`config.mk`:
```
export PLATFORM = ihp-sg13g2
export DESIGN_NAME = div_req_sequencer
export DESIGN_NICKNAME = d
export VERILOG_FILES = /design/src/rtl/div_pkg.sv /design/src/rtl/div_op_fifo.sv /design/src/rtl/div_req_sequencer.sv
export SDC_FILE = /design/constraint.sdc
export NUM_CORES = 1
export LEC_CHECK = 0
export ABC_AREA = 1
export BUFFER_PORTS_ARGS = -buffer_cell sg13g2_buf_2
export CAP_MARGIN = 20
export CORE_MARGIN = 24
export CORE_UTILIZATION = 32
export DETAILED_ROUTE_END_ITERATION = 10
export PLACE_DENSITY = 0.52
export SETUP_SLACK_MARGIN = 0.15
export SLEW_MARGIN = 20
export SYNTH_ARGS = -nofsm -noshare
export SYNTH_HDL_FRONTEND = slang
export SYNTH_SLANG_ARGS = --single-unit
```
`constraint.sdc`:
```
create_clock -name clk -period 2.7 [get_ports clk]
set_input_delay 0 -clock clk [delete_from_list [all_inputs] [get_ports clk]]
set_output_delay 0 -clock clk [all_outputs]
set_load 0.1 [all_outputs]
```
`src/rtl/div_pkg.sv`:
```
// Shared state type and bus-field constants for the divider request sequencer.
// Latency: none (definitions only).
// Backpressure: none (definitions only).
package div_pkg;

  typedef enum logic [1:0] {
    IDLE  = 2'd0,
    ISSUE = 2'd1,
    WAIT  = 2'd2,
    HOLD  = 2'd3
  } div_state_t;

  // Default operand width; the divider buses are twice this wide.
  localparam int W_DEF = 8;

  // Half selectors for the 2W-wide buses: a field is [HALF*W +: W].
  // valori   = {dividend, divisor}
  // rezultat = {quotient, remainder}
  localparam int HI_HALF = 1;
  localparam int LO_HALF = 0;

  // Quotient reported for error results; sliced down to W bits where used.
  localparam logic [63:0] ERR_Q = '1;

endpackage

```
`src/rtl/div_op_fifo.sv`:
```
// Synchronous operand FIFO, DW wide and DEPTH deep, with an occupancy count.
// Latency: a pushed entry is visible at pop_dat on the cycle after the push.
// Backpressure: pushes while full and pops while empty are dropped internally.
module div_op_fifo #(
  parameter int DW    = 16,
  parameter int DEPTH = 4
) (
  input  logic                       clk,
  input  logic                       rst,
  input  logic                       push,
  input  logic [DW-1:0]              push_dat,
  input  logic                       pop,
  output logic [DW-1:0]              pop_dat,
  output logic [$clog2(DEPTH+1)-1:0] count
);

  localparam int PW = $clog2(DEPTH);
  localparam int CW = $clog2(DEPTH+1);

  logic [DW-1:0] mem [DEPTH];
  logic [PW-1:0] wr_ptr;
  logic [PW-1:0] rd_ptr;
  logic          do_push;
  logic          do_pop;

  assign do_push = push && (count != CW'(DEPTH));
  assign do_pop  = pop && (count != '0);
  assign pop_dat = mem[rd_ptr];

  // Pointers wrap naturally because DEPTH is a power of two.
  always_ff @(posedge clk or posedge rst) begin
    if (rst) begin
      wr_ptr <= '0;
      rd_ptr <= '0;
      count  <= '0;
    end else begin
      if (do_push) wr_ptr <= wr_ptr + PW'(1);
      if (do_pop)  rd_ptr <= rd_ptr + PW'(1);
      case ({do_push, do_pop})
        2'b10:   count <= count + CW'(1);
        2'b01:   count <= count - CW'(1);
        default: count <= count;
      endcase
    end
  end

  // Storage array; contents are don't-care until written.
  always_ff @(posedge clk) begin
    if (do_push) mem[wr_ptr] <= push_dat;
  end

endmodule

```
`src/rtl/div_req_sequencer.sv`:
```
// Feeds operand pairs from a FIFO to the divider one request at a time; results return in order.
// Latency: pop, ISSUE, divider latency, +1 to register; a zero divisor answers 1 cycle after the pop.
// Backpressure: op_ready low while the FIFO is full; results wait in HOLD for res_ready. Option: DIV_TIMEOUT_EN.
module div_req_sequencer
  import div_pkg::*;
#(
  parameter int W       = W_DEF,
  parameter int DEPTH   = 4,
  parameter int TIMEOUT = 64
) (
  input  logic                       clk,
  input  logic                       reset,
  input  logic                       op_valid,
  output logic                       op_ready,
  input  logic [W-1:0]               op_dividend,
  input  logic [W-1:0]               op_divisor,
  output logic                       div_req,
  output logic [2*W-1:0]             div_valori,
  input  logic                       div_ack,
  input  logic [2*W-1:0]             div_rezultat,
  output logic                       res_valid,
  input  logic                       res_ready,
  output logic [W-1:0]               res_quotient,
  output logic [W-1:0]               res_remainder,
  output logic                       res_err,
  output logic                       busy,
  output logic [$clog2(DEPTH+1)-1:0] fifo_count
);

  localparam int  CW        = $clog2(DEPTH+1);
  localparam bit  PARAMS_OK = (W >= 1) && (W <= 64) && (DEPTH >= 2) &&
                              ((DEPTH & (DEPTH - 1)) == 0) && (TIMEOUT >= 1);

  if (!PARAMS_OK) begin : g_bad_params
    $error("div_req_sequencer: W must be 1..64, DEPTH a power of two >= 2, TIMEOUT >= 1");
  end

  div_state_t     state;
  logic           fifo_push;
  logic           fifo_pop;
  logic [2*W-1:0] head_dat;
  logic [W-1:0]   head_dividend;
  logic [W-1:0]   head_divisor;

  // Full blocks pushes even when a pop happens in the same cycle.
  assign op_ready      = (fifo_count != CW'(DEPTH));
  assign fifo_push     = op_valid && op_ready;
  assign fifo_pop      = (state == IDLE) && (fifo_count != '0);
  assign head_dividend = head_dat[HI_HALF*W +: W];
  assign head_divisor  = head_dat[LO_HALF*W +: W];
  assign busy          = (state != IDLE);

  div_op_fifo #(
    .DW    (2*W),
    .DEPTH (DEPTH)
  ) u_fifo (
    .clk      (clk),
    .rst      (reset),
    .push     (fifo_push),
    .push_dat ({op_dividend, op_divisor}),
    .pop      (fifo_pop),
    .pop_dat  (head_dat),
    .count    (fifo_count)
  );

`ifdef DIV_TIMEOUT_EN
  localparam int TW = $clog2(TIMEOUT+1);
  logic [TW-1:0] wait_cnt;
  logic          wait_expired;
  // The current WAIT cycle is the TIMEOUT-th one without an ack.
  assign wait_expired = (wait_cnt == TW'(TIMEOUT - 1));
`endif

  // Request/response sequencer; every output here is registered.
  always_ff @(posedge clk or posedge reset) begin
    if (reset) begin
      state         <= IDLE;
      div_req       <= 1'b0;
      div_valori    <= '0;
      res_valid     <= 1'b0;
      res_quotient  <= '0;
      res_remainder <= '0;
      res_err       <= 1'b0;
`ifdef DIV_TIMEOUT_EN
      wait_cnt      <= '0;
`endif
    end else begin
      div_req <= 1'b0;
      case (state)
        IDLE: begin
          if (fifo_count != '0) begin
            if (head_divisor == '0) begin
              // Answer a zero divisor locally; the divider never sees it.
              state         <= HOLD;
              res_valid     <= 1'b1;
              res_quotient  <= ERR_Q[W-1:0];
              res_remainder <= head_dividend;
              res_err       <= 1'b1;
            end else begin
              state      <= ISSUE;
              div_req    <= 1'b1;
              div_valori <= head_dat;
            end
          end
        end
        ISSUE: begin
          state <= WAIT;
`ifdef DIV_TIMEOUT_EN
          wait_cnt <= '0;
`endif
        end
        WAIT: begin
          if (div_ack) begin
            state         <= HOLD;
            res_valid     <= 1'b1;
            res_quotient  <= div_rezultat[HI_HALF*W +: W];
            res_remainder <= div_rezultat[LO_HALF*W +: W];
            res_err       <= 1'b0;
          end
`ifdef DIV_TIMEOUT_EN
          else if (wait_expired) begin
            state         <= HOLD;
            res_valid     <= 1'b1;
            res_quotient  <= ERR_Q[W-1:0];
            res_remainder <= '0;
            res_err       <= 1'b1;
          end else begin
            wait_cnt <= wait_cnt + TW'(1);
          end
`endif
        end
        HOLD: begin
          if (res_ready) begin
            state     <= IDLE;
            res_valid <= 1'b0;
          end
        end
        default: state <= IDLE;
      endcase
    end
  end

endmodule

```
==> summary.txt, run 1 <==
Yosys
  • Syn Area/Cell: 17.0 µm²
  • Sequential fraction of the synthesis area: 0.547
  • Gate Count Post-Synth: 569
  • Yosys warning count: 1
  • Synth area leaders: dfrbpq_1, nand2_1, o21ai_1
  • Netlist cell types: 25
  • Proportion of netlist area held by the largest area contributor: 0.547
  • #FFs+latches synth: 108
  • Cell area after synthesis: 0.00967 mm²
  • Area leader, netlist: dfrbpq_1

Finish
  • Nets@finish: 812
  • Area delta synth->final: 21.1%
  • Leading cell type in the layout, fill and taps excluded: nand2_1
  • Util after Layout: 0.396
  • Commonest cells after routing, fill and taps aside: nand2_1, dfrbpq_1, o21ai_1
  • Diode count: 0
  • Non-filler cells, final: 777
  • Share of cells above drive strength 1: 0.185

Global routing
  • Total track usage: 0.0509
  • Number of antenna violations at the first check in global routing: 0
  • Global-route wire length before repair: 28700 µm
  • Vias in the first global route: 4563
  • Largest net degree at the start of global routing: 17
  • Total congestion overflow: 0

Floorplanning
  • Chip Height: 222 µm
  • Std-Cell Rows: 45
  • Die area: 0.0492 mm²
  • TAP cells: 0
  • # IOs: 77
  • Starting Density: 0.327
  • Core area: 0.0296 mm²
  • Die X: 222 µm

Setup path
  • Worst setup EP type: register
  • R2R cell count: 13
  • Crit path cell chain: buf_1 > buf_1 > nand2_1 > nand3_1 > nand2_1 > nand2_2 > nor2_2 > nand2_2 > nand2_2 > nand2_2 > buf_1 > nand2_1 > nand2_1
  • Crit path kind: register to register
  • Top delay family on crit path: simple AND/OR/NAND/NOR gates
  • FF-to-FF setup slack: 940 ps
  • CP startpoint: u_fifo.rd_ptr[0]
  • CP peak stage delay: 310 ps
  • CP Launch Type: register
  • WP data required: 2880 ps
  • CP Depth: 13
  • R2r startpoint: u_fifo.rd_ptr[0]
  • R2r endpoint: res_remainder[5]
  • CP max-delay cell: dfrbpq_1
  • Worst-path fanout max: 8
  • Crit path to: res_remainder[5]
  • WP buf/inv: 3
  • CP Data Arrival Time: 1930 ps

Pwr
  • Net Sw Frac: 0.366
  • Internal: 4.92 mW
  • Gate power share: 0.372
  • Cell Pwr Density: 664 mW/mm²
  • LEAKAGE: 1180 nW
  • VDD IR max: 0.0107 V
  • P_sw: 2.85 mW
  • Sequential share of power: 0.455
  • Clock power share: 0.173

STA
  • Final Skew: 4.42 ps
  • Rel. slew slack: 0.792
  • Period utilisation layout: 0.651
  • Max Clk Rate: 569 MHz
  • Fin. max-slew vios: 0
  • Final hold vios: 0
  • Unrepaired setup endpoints after global routing: no
  • Final setup viols: 0
  • Setup_tns: 0 ps
  • Actual slew at the worst max-slew pin: 522 ps
  • Final Critical Period: 1760 ps
  • Max-fanout violation count: 1

Run status
  • Status: complete, but fails checks
  • Failing checks: fanout limit

Detailed routing
  • First drt pass iteration count: 4
  • WL Metal2: 9120 µm
  • Initial DRC Count: 101
  • Vias per cell: 5.38
  • DRC Markers: 0
  • Top Layer Used: Metal4
  • Vias: 4178
  • DR WL Metal3: 9090 µm
  • Routed WL per cell: 23.7 µm
  • Routed Antenna Nets: 0
  • Routed WL: 18400 µm
  • Metal4 WL: 199 µm

Clock network
  • Post-CTS Hold Fix Bufs: 33
  • CTS clk-pin slew, worst paths: 30 ps
  • Clk sinks: 108
  • CTS tree: done
  • Clock Latency Late Sink: 300 ps
  • Root Buffer: buf_8
  • H-tree Lvls: 4
  • Post_cts resized: 0
  • Num CTS Buffers: 17
  • Post-CTS Setup Inserts: 0
  • Clock Path Buffers: 2

Min path
  • Hold WC Path Type: primary input to register

Job
  • Total of max-cap violations: 0

Place
  • Placer congestion estimate: 0.517
  • Dpl cells: 723
  • HPWL Detailed: 14700 µm
  • Port Buffers: 76
-- synth_stat cells, drive strengths merged --
library cell and instances:
a21oi 27, nor3 1, nor2 15, dfrbpq 108, nand2 194, buf 36
inv 41, xor2 1, tiehi 1, nand3 39, xnor2 3, o21ai 83
nor2b 1, mux2 1, a22oi 10, nand2b 8
-- per-layer routing --
layer	track usage	up-vias
Metal5	0	-
Metal4	0	0
Metal3	0.0914	33
Metal2	0.114	1869
Metal1	-	2276
-- sequential cells by signal, indices dropped and copies added (netlist names) --
register / flops
u_fifo.rd_ptr: 2
div_req: 1
u_fifo.count: 3
res_remainder: 8
u_fifo.mem: 64
res_err: 1
u_fifo.wr_ptr: 2
res_valid: 1
div_valori: 16
res_quotient: 8
state: 2
-- area by class of cell --
type                       instances  area [µm²]
tie                               64         464
multi-input combinational        383        3310
sequential                       108        5290
timing repair buffer             160        1600
clock buffer                      17         749
inverter                          41         270
fill                            1873       17900
clock inverter                     4        21.8
-- tightest hold or removal path: stages --
cell	delay, ps
buf_2	50
nor2_1	60
a21oi_1	50
nand3_1	80
nand2_1	40
-- worst min-delay path by stage --
stage,from,to,cells after the start
after CTS,div_ack,state[0],5
after floorplan,res_ready,state[0],1
after detailed placement,res_ready,state[0],2
after global placement,res_ready,state[0],2
after global routing,div_ack,state[0],5
final,div_rezultat[7],res_remainder[7],5
-- power groups by stage --
| stage | registers [mW] | logic (mW) | clock network, mW |
|---|---|---|---|
| after floorplan | 4.32 | 1.77 | 0 |
| after global placement | 3.56 | 2.85 | 0 |
| after detailed placement | 3.56 | 2.89 | 0 |
| after CTS | 3.55 | 2.93 | 1.38 |
| after global routing | 3.61 | 3.18 | 1.43 |
| final | 3.54 | 2.89 | 1.34 |
-- metrics by stage --
step                      setup WS, ps  power [mW]  hold WS, ps  instance area [µm²]
after floorplan                    855        6.09         81.8                10100
after global placement            1030        6.41          164                10400
after detailed placement           950        6.45          163                10400
after CTS                          946        7.85         14.5                11700
after global routing               752        8.22         48.7                11700
final                              943        7.77         49.4                11700
-- cells by family (layout without fill, tap and decap cells) --
| group | after synthesis | count (layout) | synth area share |
|---|---|---|---|
| AO/OA/AOI/OAI | 120 | 120 | 0.114 |
| XOR/XNOR | 4 | 4 | 0.00601 |
| buffers and inverters | 77 | 222 | 0.110 |
| flip-flops | 108 | 108 | 0.547 |
| multiplexers | 1 | 1 | 0.00188 |
| other | 1 | 64 | 0.000751 |
| AND/OR/NAND/NOR | 258 | 258 | 0.220 |
Power figures use the tool's default switching activity.
==> inputs of run 2 (changes only) <==
clock period = 1.8 ns   (was 2.7 ns; I/O delays follow)
==> run 2 against run 1 <==
Sequential power up 50%. Non-clock buffer count rose by 4. Core utilization up 0.20 points. Power rose by 50%. Final cell count grew 0.51%. Clock skew about the same. Sequential cell count is the same. The flow still finishes with violations (fanout limit). Routed wire length increased by 0.40%. Count of clock-buffer cells in the layout is the same. Critical endpoint is now res_quotient[1]. Via count increased by 1.4%. Maximum frequency grew 19%.
==> summary.txt, run 2 (synthesis gave the netlist of run 1 again) <==
Setup path
  • FF-to-FF setup slack: 320 ps (-620 ps)
  • R2R cell count: 12 (-1)
  • Crit path kind: register to register
  • Worst setup EP type: register
  • R2r endpoint: res_quotient[1]
  • Worst-path fanout max: 8 (unchanged)
  • CP Launch Type: register
  • WP data required: 1980 ps (-900 ps)
  • R2r startpoint: u_fifo.rd_ptr[0]
  • CP Data Arrival Time: 1660 ps (-270 ps)

Floorplanning
  • Die area: 0.0492 mm² (unchanged)
  • Starting Density: 0.327 (unchanged)
  • TAP cells: 0 (unchanged)
  • Chip Height: 222 µm (unchanged)
  • Std-Cell Rows: 45 (unchanged)
  • Core area: 0.0296 mm² (unchanged)
  • Die X: 222 µm (unchanged)
  • # IOs: 77 (unchanged)

Global routing
  • Vias in the first global route: 4456 (-2.3%)
  • Number of antenna violations at the first check in global routing: 0 (unchanged)
  • Global-route wire length before repair: 28700 µm (+0.17%)
  • Total congestion overflow: 0 (unchanged)
  • Total track usage: 0.0514 (+0.000456)
  • Largest net degree at the start of global routing: 17 (unchanged)

STA
  • Period utilisation layout: 0.823 (+0.172)
  • Final hold vios: 0 (unchanged)
  • Fin Hold WS: 54.0 ps (+4.63 ps)
  • Fin. max-slew vios: 0 (unchanged)
  • Setup_tns: 0 ps (unchanged)
  • Rel. slew slack: 0.874 (+0.0822)
  • Max-fanout violation count: 1 (unchanged)
  • Unrepaired setup endpoints after global routing: no
  • Final Critical Period: 1480 ps (-276 ps)
  • Final worst-path setup slack: 318 ps (-624 ps)
  • Final setup viols: 0 (unchanged)
  • Actual slew at the worst max-slew pin: 316 ps (-206 ps)
  • Final Skew: 4.11 ps (-0.309 ps)
  • Max Clk Rate: 675 MHz (+19%)

Pwr
  • LEAKAGE: 1180 nW (-0.35%)
  • Cell Pwr Density: 993 mW/mm² (+50%)
  • VDD IR max: 0.0161 V (+50%)
  • Design Power: 11.7 mW (+50%)

Place
  • Placed cell areas: 0.0104 mm² (+0.19%)
  • Port Buffers: 76 (unchanged)
  • Dpl ws: 228 ps (-721 ps)
  • Placer congestion estimate: 0.520 (+0.56%)
  • HPWL Detailed: 14600 µm (-1.3%)

Detailed routing
  • First drt pass iteration count: 4 (unchanged)
  • Vias: 4237 (+1.4%)
  • Routed WL: 18500 µm (+0.40%)
  • Routed Antenna Nets: 0 (unchanged)
  • Routed WL per cell: 23.7 µm (-0.11%)
  • Initial DRC Count: 118 (+17%)
  • DRC Markers: 0 (unchanged)
  • Vias per cell: 5.43 (+0.89%)

Clock network
  • Root Buffer: buf_8
  • Clock Path Buffers: 2 (unchanged)
  • CTS clk-pin slew, worst paths: 30 ps (about the same)
  • CTS tree: done
  • Clock Latency Late Sink: 300 ps (about the same)
  • H-tree Lvls: 4 (unchanged)
  • Clk sinks: 108 (unchanged)
  • Num CTS Buffers: 17 (unchanged)

Finish
  • Fin area: 0.0118 mm² (+0.50%)
  • Commonest cells after routing, fill and taps aside: nand2_1, dfrbpq_1, o21ai_1
  • Biggest regs: u_fifo.mem (64), div_valori (16)
  • Max FFs per register: 64 (unchanged)
  • Most flop-heavy register: u_fifo.mem
  • Nets@finish: 816 (+0.49%)
  • Area delta synth->final: 21.7%
  • Share of cells above drive strength 1: 0.191 (+0.00545)
  • Leading cell type in the layout, fill and taps excluded: nand2_1
  • Diode count: 0 (unchanged)

Min path
  • Hold-critical path depth: 5 (unchanged)
  • Hold Crit Endpoint: state[0]
  • HP Start: div_ack
  • Hold WC Path Type: primary input to register

Run status
  • Failing checks: fanout limit
  • Status: complete, but fails checks

Job
  • Total of max-cap violations: 0 (unchanged)
==> run 2: cell types whose count changed in the layout (fill, tap and decap cells not counted), sizes merged <==
cell	previous run	this run
dlygate4sd3	33	35
buf	144	146
==> run 2: final cells by class <==
class	count	area (µm²)
Clock buffer	17	749
Fill cell	1871	17800
Clock inverter	4	21.8
Inverter	41	270
Sequential cell	108	5290
Multi-Input combinational cell	383	3310
Tie cell	64	464
Timing Repair Buffer	164	1650
==> run 2: worst max path at each step <==
stage	start	end	depth (start not counted)
after floorplan	u_fifo.count[0]	u_fifo.mem[1][4]	9
after detailed placement	u_fifo.rd_ptr[0]	res_quotient[7]	12
after CTS	u_fifo.rd_ptr[0]	res_quotient[7]	12
after global placement	u_fifo.rd_ptr[0]	res_remainder[7]	12
after global routing	u_fifo.rd_ptr[1]	res_remainder[6]	11
final	u_fifo.rd_ptr[0]	res_quotient[1]	12
==> run 2: worst max-delay path, stage by stage, from the launching register on <==
cell and delay, ps:
dfrbpq_2 280, buf_1 220, nand2_1 110, nand3_1 70, nand2_2 70, nand2_2 40
nor2_2 40, nand2_2 50, nand2_2 120, nand2_2 80, buf_1 170, nand2_1 70
nand2_1 40
==> run 2: metal layers <==
| layer | vias to the layer above | share of wire | track usage | wire length, µm |
|---|---|---|---|---|
| Metal1 | 2287 | - | - | - |
| Metal2 | 1911 | 0.51 | 0.121 | 9420 |
| Metal3 | 39 | 0.48 | 0.0876 | 8900 |
| Metal4 | 0 | 0.0088 | 0 | 162 |
| Metal5 | - | 0 | 0 | 0 |
==> run 2: what timing repair did <==
action                                  4_1_cts  5_1_grt
resized for setup                             0        3
endpoints found under the setup margin        0       27
hold endpoints to repair                     85        0
hold buffers                                 35        0
setup buffers                                 0        0
==> run 2: stage by stage <==
stage	instances	utilization
after floorplan	632	-
after global placement	725	0.352
after detailed placement	725	0.352
after CTS	781	0.398
after global routing	781	0.398
final	781	0.398
==> run 2: where the power goes <==
part | total [mW] | internal, mW | switching (mW)
Clock | 2.02 | 1.34 | 0.679
Combinational | 4.35 | 1.22 | 3.12
Sequential | 5.32 | 4.84 | 0.481
Total | 11.7 | 7.40 | 4.28
==> inputs of run 3 (changes only) <==
clock period = 1.45 ns   (was 1.8 ns; I/O delays follow)
==> run 3 against run 2 <==
The run still ends with fanout limit unresolved. Clock skew barely moved. Combinational power up 40%. Design area increased by 4.6%. Non-clock buffer count increased by 17. Critical path type unchanged.
==> summary.txt, run 3 (synthesis gave the netlist of run 1 again) <==
Pwr
  • Design Power: 15.3 mW (+31%)
  • Cell Pwr Density: 1250 mW/mm² (+26%)
  • LEAKAGE: 1160 nW (-1.6%)
  • VDD IR max: 0.0247 V (+53%)

Setup path
  • Crit path kind: register to register
  • CP max-delay cell: dfrbpq_1
  • Worst setup EP type: register
  • WP data required: 1610 ps (-370 ps)
  • Crit path cell chain: buf_8 > inv_16 > buf_8 > nand2_1 > nand3_1 > nand2_2 > nand2_2 > nor2_2 > nand2_2 > nand2_2 > buf_8 > nand2_1 > o21ai_1
  • CP peak stage delay: 190 ps (-90 ps)
  • Worst path most repeated cell: nand2_2
  • CP Launch Type: register
  • CP Data Arrival Time: 1450 ps (-210 ps)
  • Worst-path fanout max: 8 (unchanged)

STA
  • Fin. max-slew vios: 0 (unchanged)
  • Setup_tns: 0 ps (unchanged)
  • Final setup viols: 0 (unchanged)
  • Final Skew: 4.26 ps (+0.145 ps)
  • Max Clk Rate: 778 MHz (+15%)
  • Fin Hold WS: 36.7 ps (-17.3 ps)
  • Rel. slew slack: 0.908 (+0.0345)
  • Final hold vios: 0 (unchanged)
  • Unrepaired setup endpoints after global routing: yes
  • Final worst-path setup slack: 165 ps (-153 ps)
  • Final Critical Period: 1280 ps (-197 ps)
  • Max-fanout violation count: 1 (unchanged)
  • Actual slew at the worst max-slew pin: 230 ps (-86.5 ps)
  • Period utilisation layout: 0.886 (+0.0628)

Finish
  • Commonest cells after routing, fill and taps aside: nand2_1, dfrbpq_1, buf_2
  • Max FFs per register: 64 (unchanged)
  • Most flop-heavy register: u_fifo.mem
  • Share of cells above drive strength 1: 0.256 (+0.0651)
  • Fillers: 1837 (-1.8%)
  • Diode count: 0 (unchanged)
  • Biggest regs: u_fifo.mem (64), div_valori (16)
  • Non-filler cells, final: 809 (+3.6%)
  • Nets@finish: 833 (+2.1%)
  • Util after Layout: 0.416 (+0.0184)
  • Fin area: 0.0123 mm² (+4.6%)
  • Area delta synth->final: 27.3%
  • Leading cell type in the layout, fill and taps excluded: nand2_1

Floorplanning
  • Chip Height: 222 µm (unchanged)
  • Core area: 0.0296 mm² (unchanged)
  • Die area: 0.0492 mm² (unchanged)
  • # IOs: 77 (unchanged)
  • Die X: 222 µm (unchanged)
  • TAP cells: 0 (unchanged)
  • Starting Density: 0.327 (unchanged)
  • Std-Cell Rows: 45 (unchanged)

Detailed routing
  • DRC Markers: 0 (unchanged)
  • Initial DRC Count: 143 (+21%)
  • Routed Antenna Nets: 0 (unchanged)
  • Routed WL per cell: 23.6 µm (-0.29%)
  • Vias per cell: 5.32 (-1.9%)
  • First drt pass iteration count: 4 (unchanged)
  • Vias: 4304 (+1.6%)
  • Routed WL: 19100 µm (+3.3%)

Clock network
  • CTS clk-pin slew, worst paths: 30 ps (about the same)
  • Clock Latency Late Sink: 300 ps (about the same)
  • Clk sinks: 108 (unchanged)
  • Clock Path Buffers: 2 (unchanged)
  • Root Buffer: buf_8
  • H-tree Lvls: 4 (unchanged)
  • Num CTS Buffers: 17 (unchanged)
  • CTS tree: done

Global routing
  • Number of antenna violations at the first check in global routing: 0 (unchanged)
  • Vias in the first global route: 4587 (+2.9%)
  • Total track usage: 0.0521 (+0.000714)
  • Global-route wire length before repair: 29200 µm (+1.8%)
  • Total congestion overflow: 0 (unchanged)
  • Largest net degree at the start of global routing: 17 (unchanged)

Job
  • Total of max-cap violations: 0 (unchanged)

Place
  • Port Buffers: 76 (unchanged)
  • Dpl cells: 735 (+1.4%)
  • Placer congestion estimate: 0.516 (-0.71%)
  • HPWL Detailed: 14900 µm (+2.5%)
  • Dpl ws: 82.3 ps (-146 ps)
  • Placed cell areas: 0.0106 mm² (+1.8%)

Run status
  • Status: complete, but fails checks
  • Failing checks: fanout limit

Min path
  • Hold WC Path Type: primary input to register
## run 3: layout make-up
class / instances / area, µm² / share of cell area
Clock buffer: 28 / 829 / 0.0674
Inverter: 41 / 274 / 0.0223
Tie cell: 64 / 464 / 0.0377
Clock inverter: 4 / 21.8 / 0.00177
Multi-Input combinational cell: 383 / 3410 / 0.277
Timing Repair Buffer: 181 / 2010 / 0.163
Sequential cell: 108 / 5300 / 0.430
## run 3: layer usage
metal / GRT usage / routed length [µm] / part of all wire
Metal5: 0 / 0 / 0
Metal2: 0.121 / 9880 / 0.52
Metal4: 0 / 125 / 0.0065
Metal3: 0.0906 / 9080 / 0.48
## run 3: path summary, 6_finish.rpt
path	start	endpoint	slack [ps]	cells after the start
worst max-delay path	u_fifo.rd_ptr[0]	div_valori[0]	170	13
worst min-delay path	div_rezultat[2]	res_remainder[2]	40	5
worst max register to register	u_fifo.rd_ptr[0]	div_valori[0]	170	13
worst min register to register	res_quotient[7]	res_quotient[7]	290	2
max in group asynchronous	reset	div_valori[10]	980	4
min in group asynchronous	reset	u_fifo.count[0]	60	2
## run 3: what timing repair did
| item | CTS | global route |
|---|---|---|
| gates resized for setup | 10 | 47 |
| setup endpoints to repair | 28 | 74 |
| endpoints found under the hold margin | 81 | 0 |
| pin swaps | 0 | 7 |
| hold buffers | 31 | 0 |
| setup buffers | 2 | 9 |
## run 3: where the power goes
part	internal, mW	switching, mW
Sequential	6.01	0.598
Clock	1.75	0.901
Combinational	2.01	4.08
## run 3: worst max-delay path, delay by kind of cell, from the launching register on
kind,cells,cell delay [ps]
AO/OA/AOI/OAI,1,60
buffers and inverters,4,320
flip-flops,1,190
AND/OR/NAND/NOR,8,580
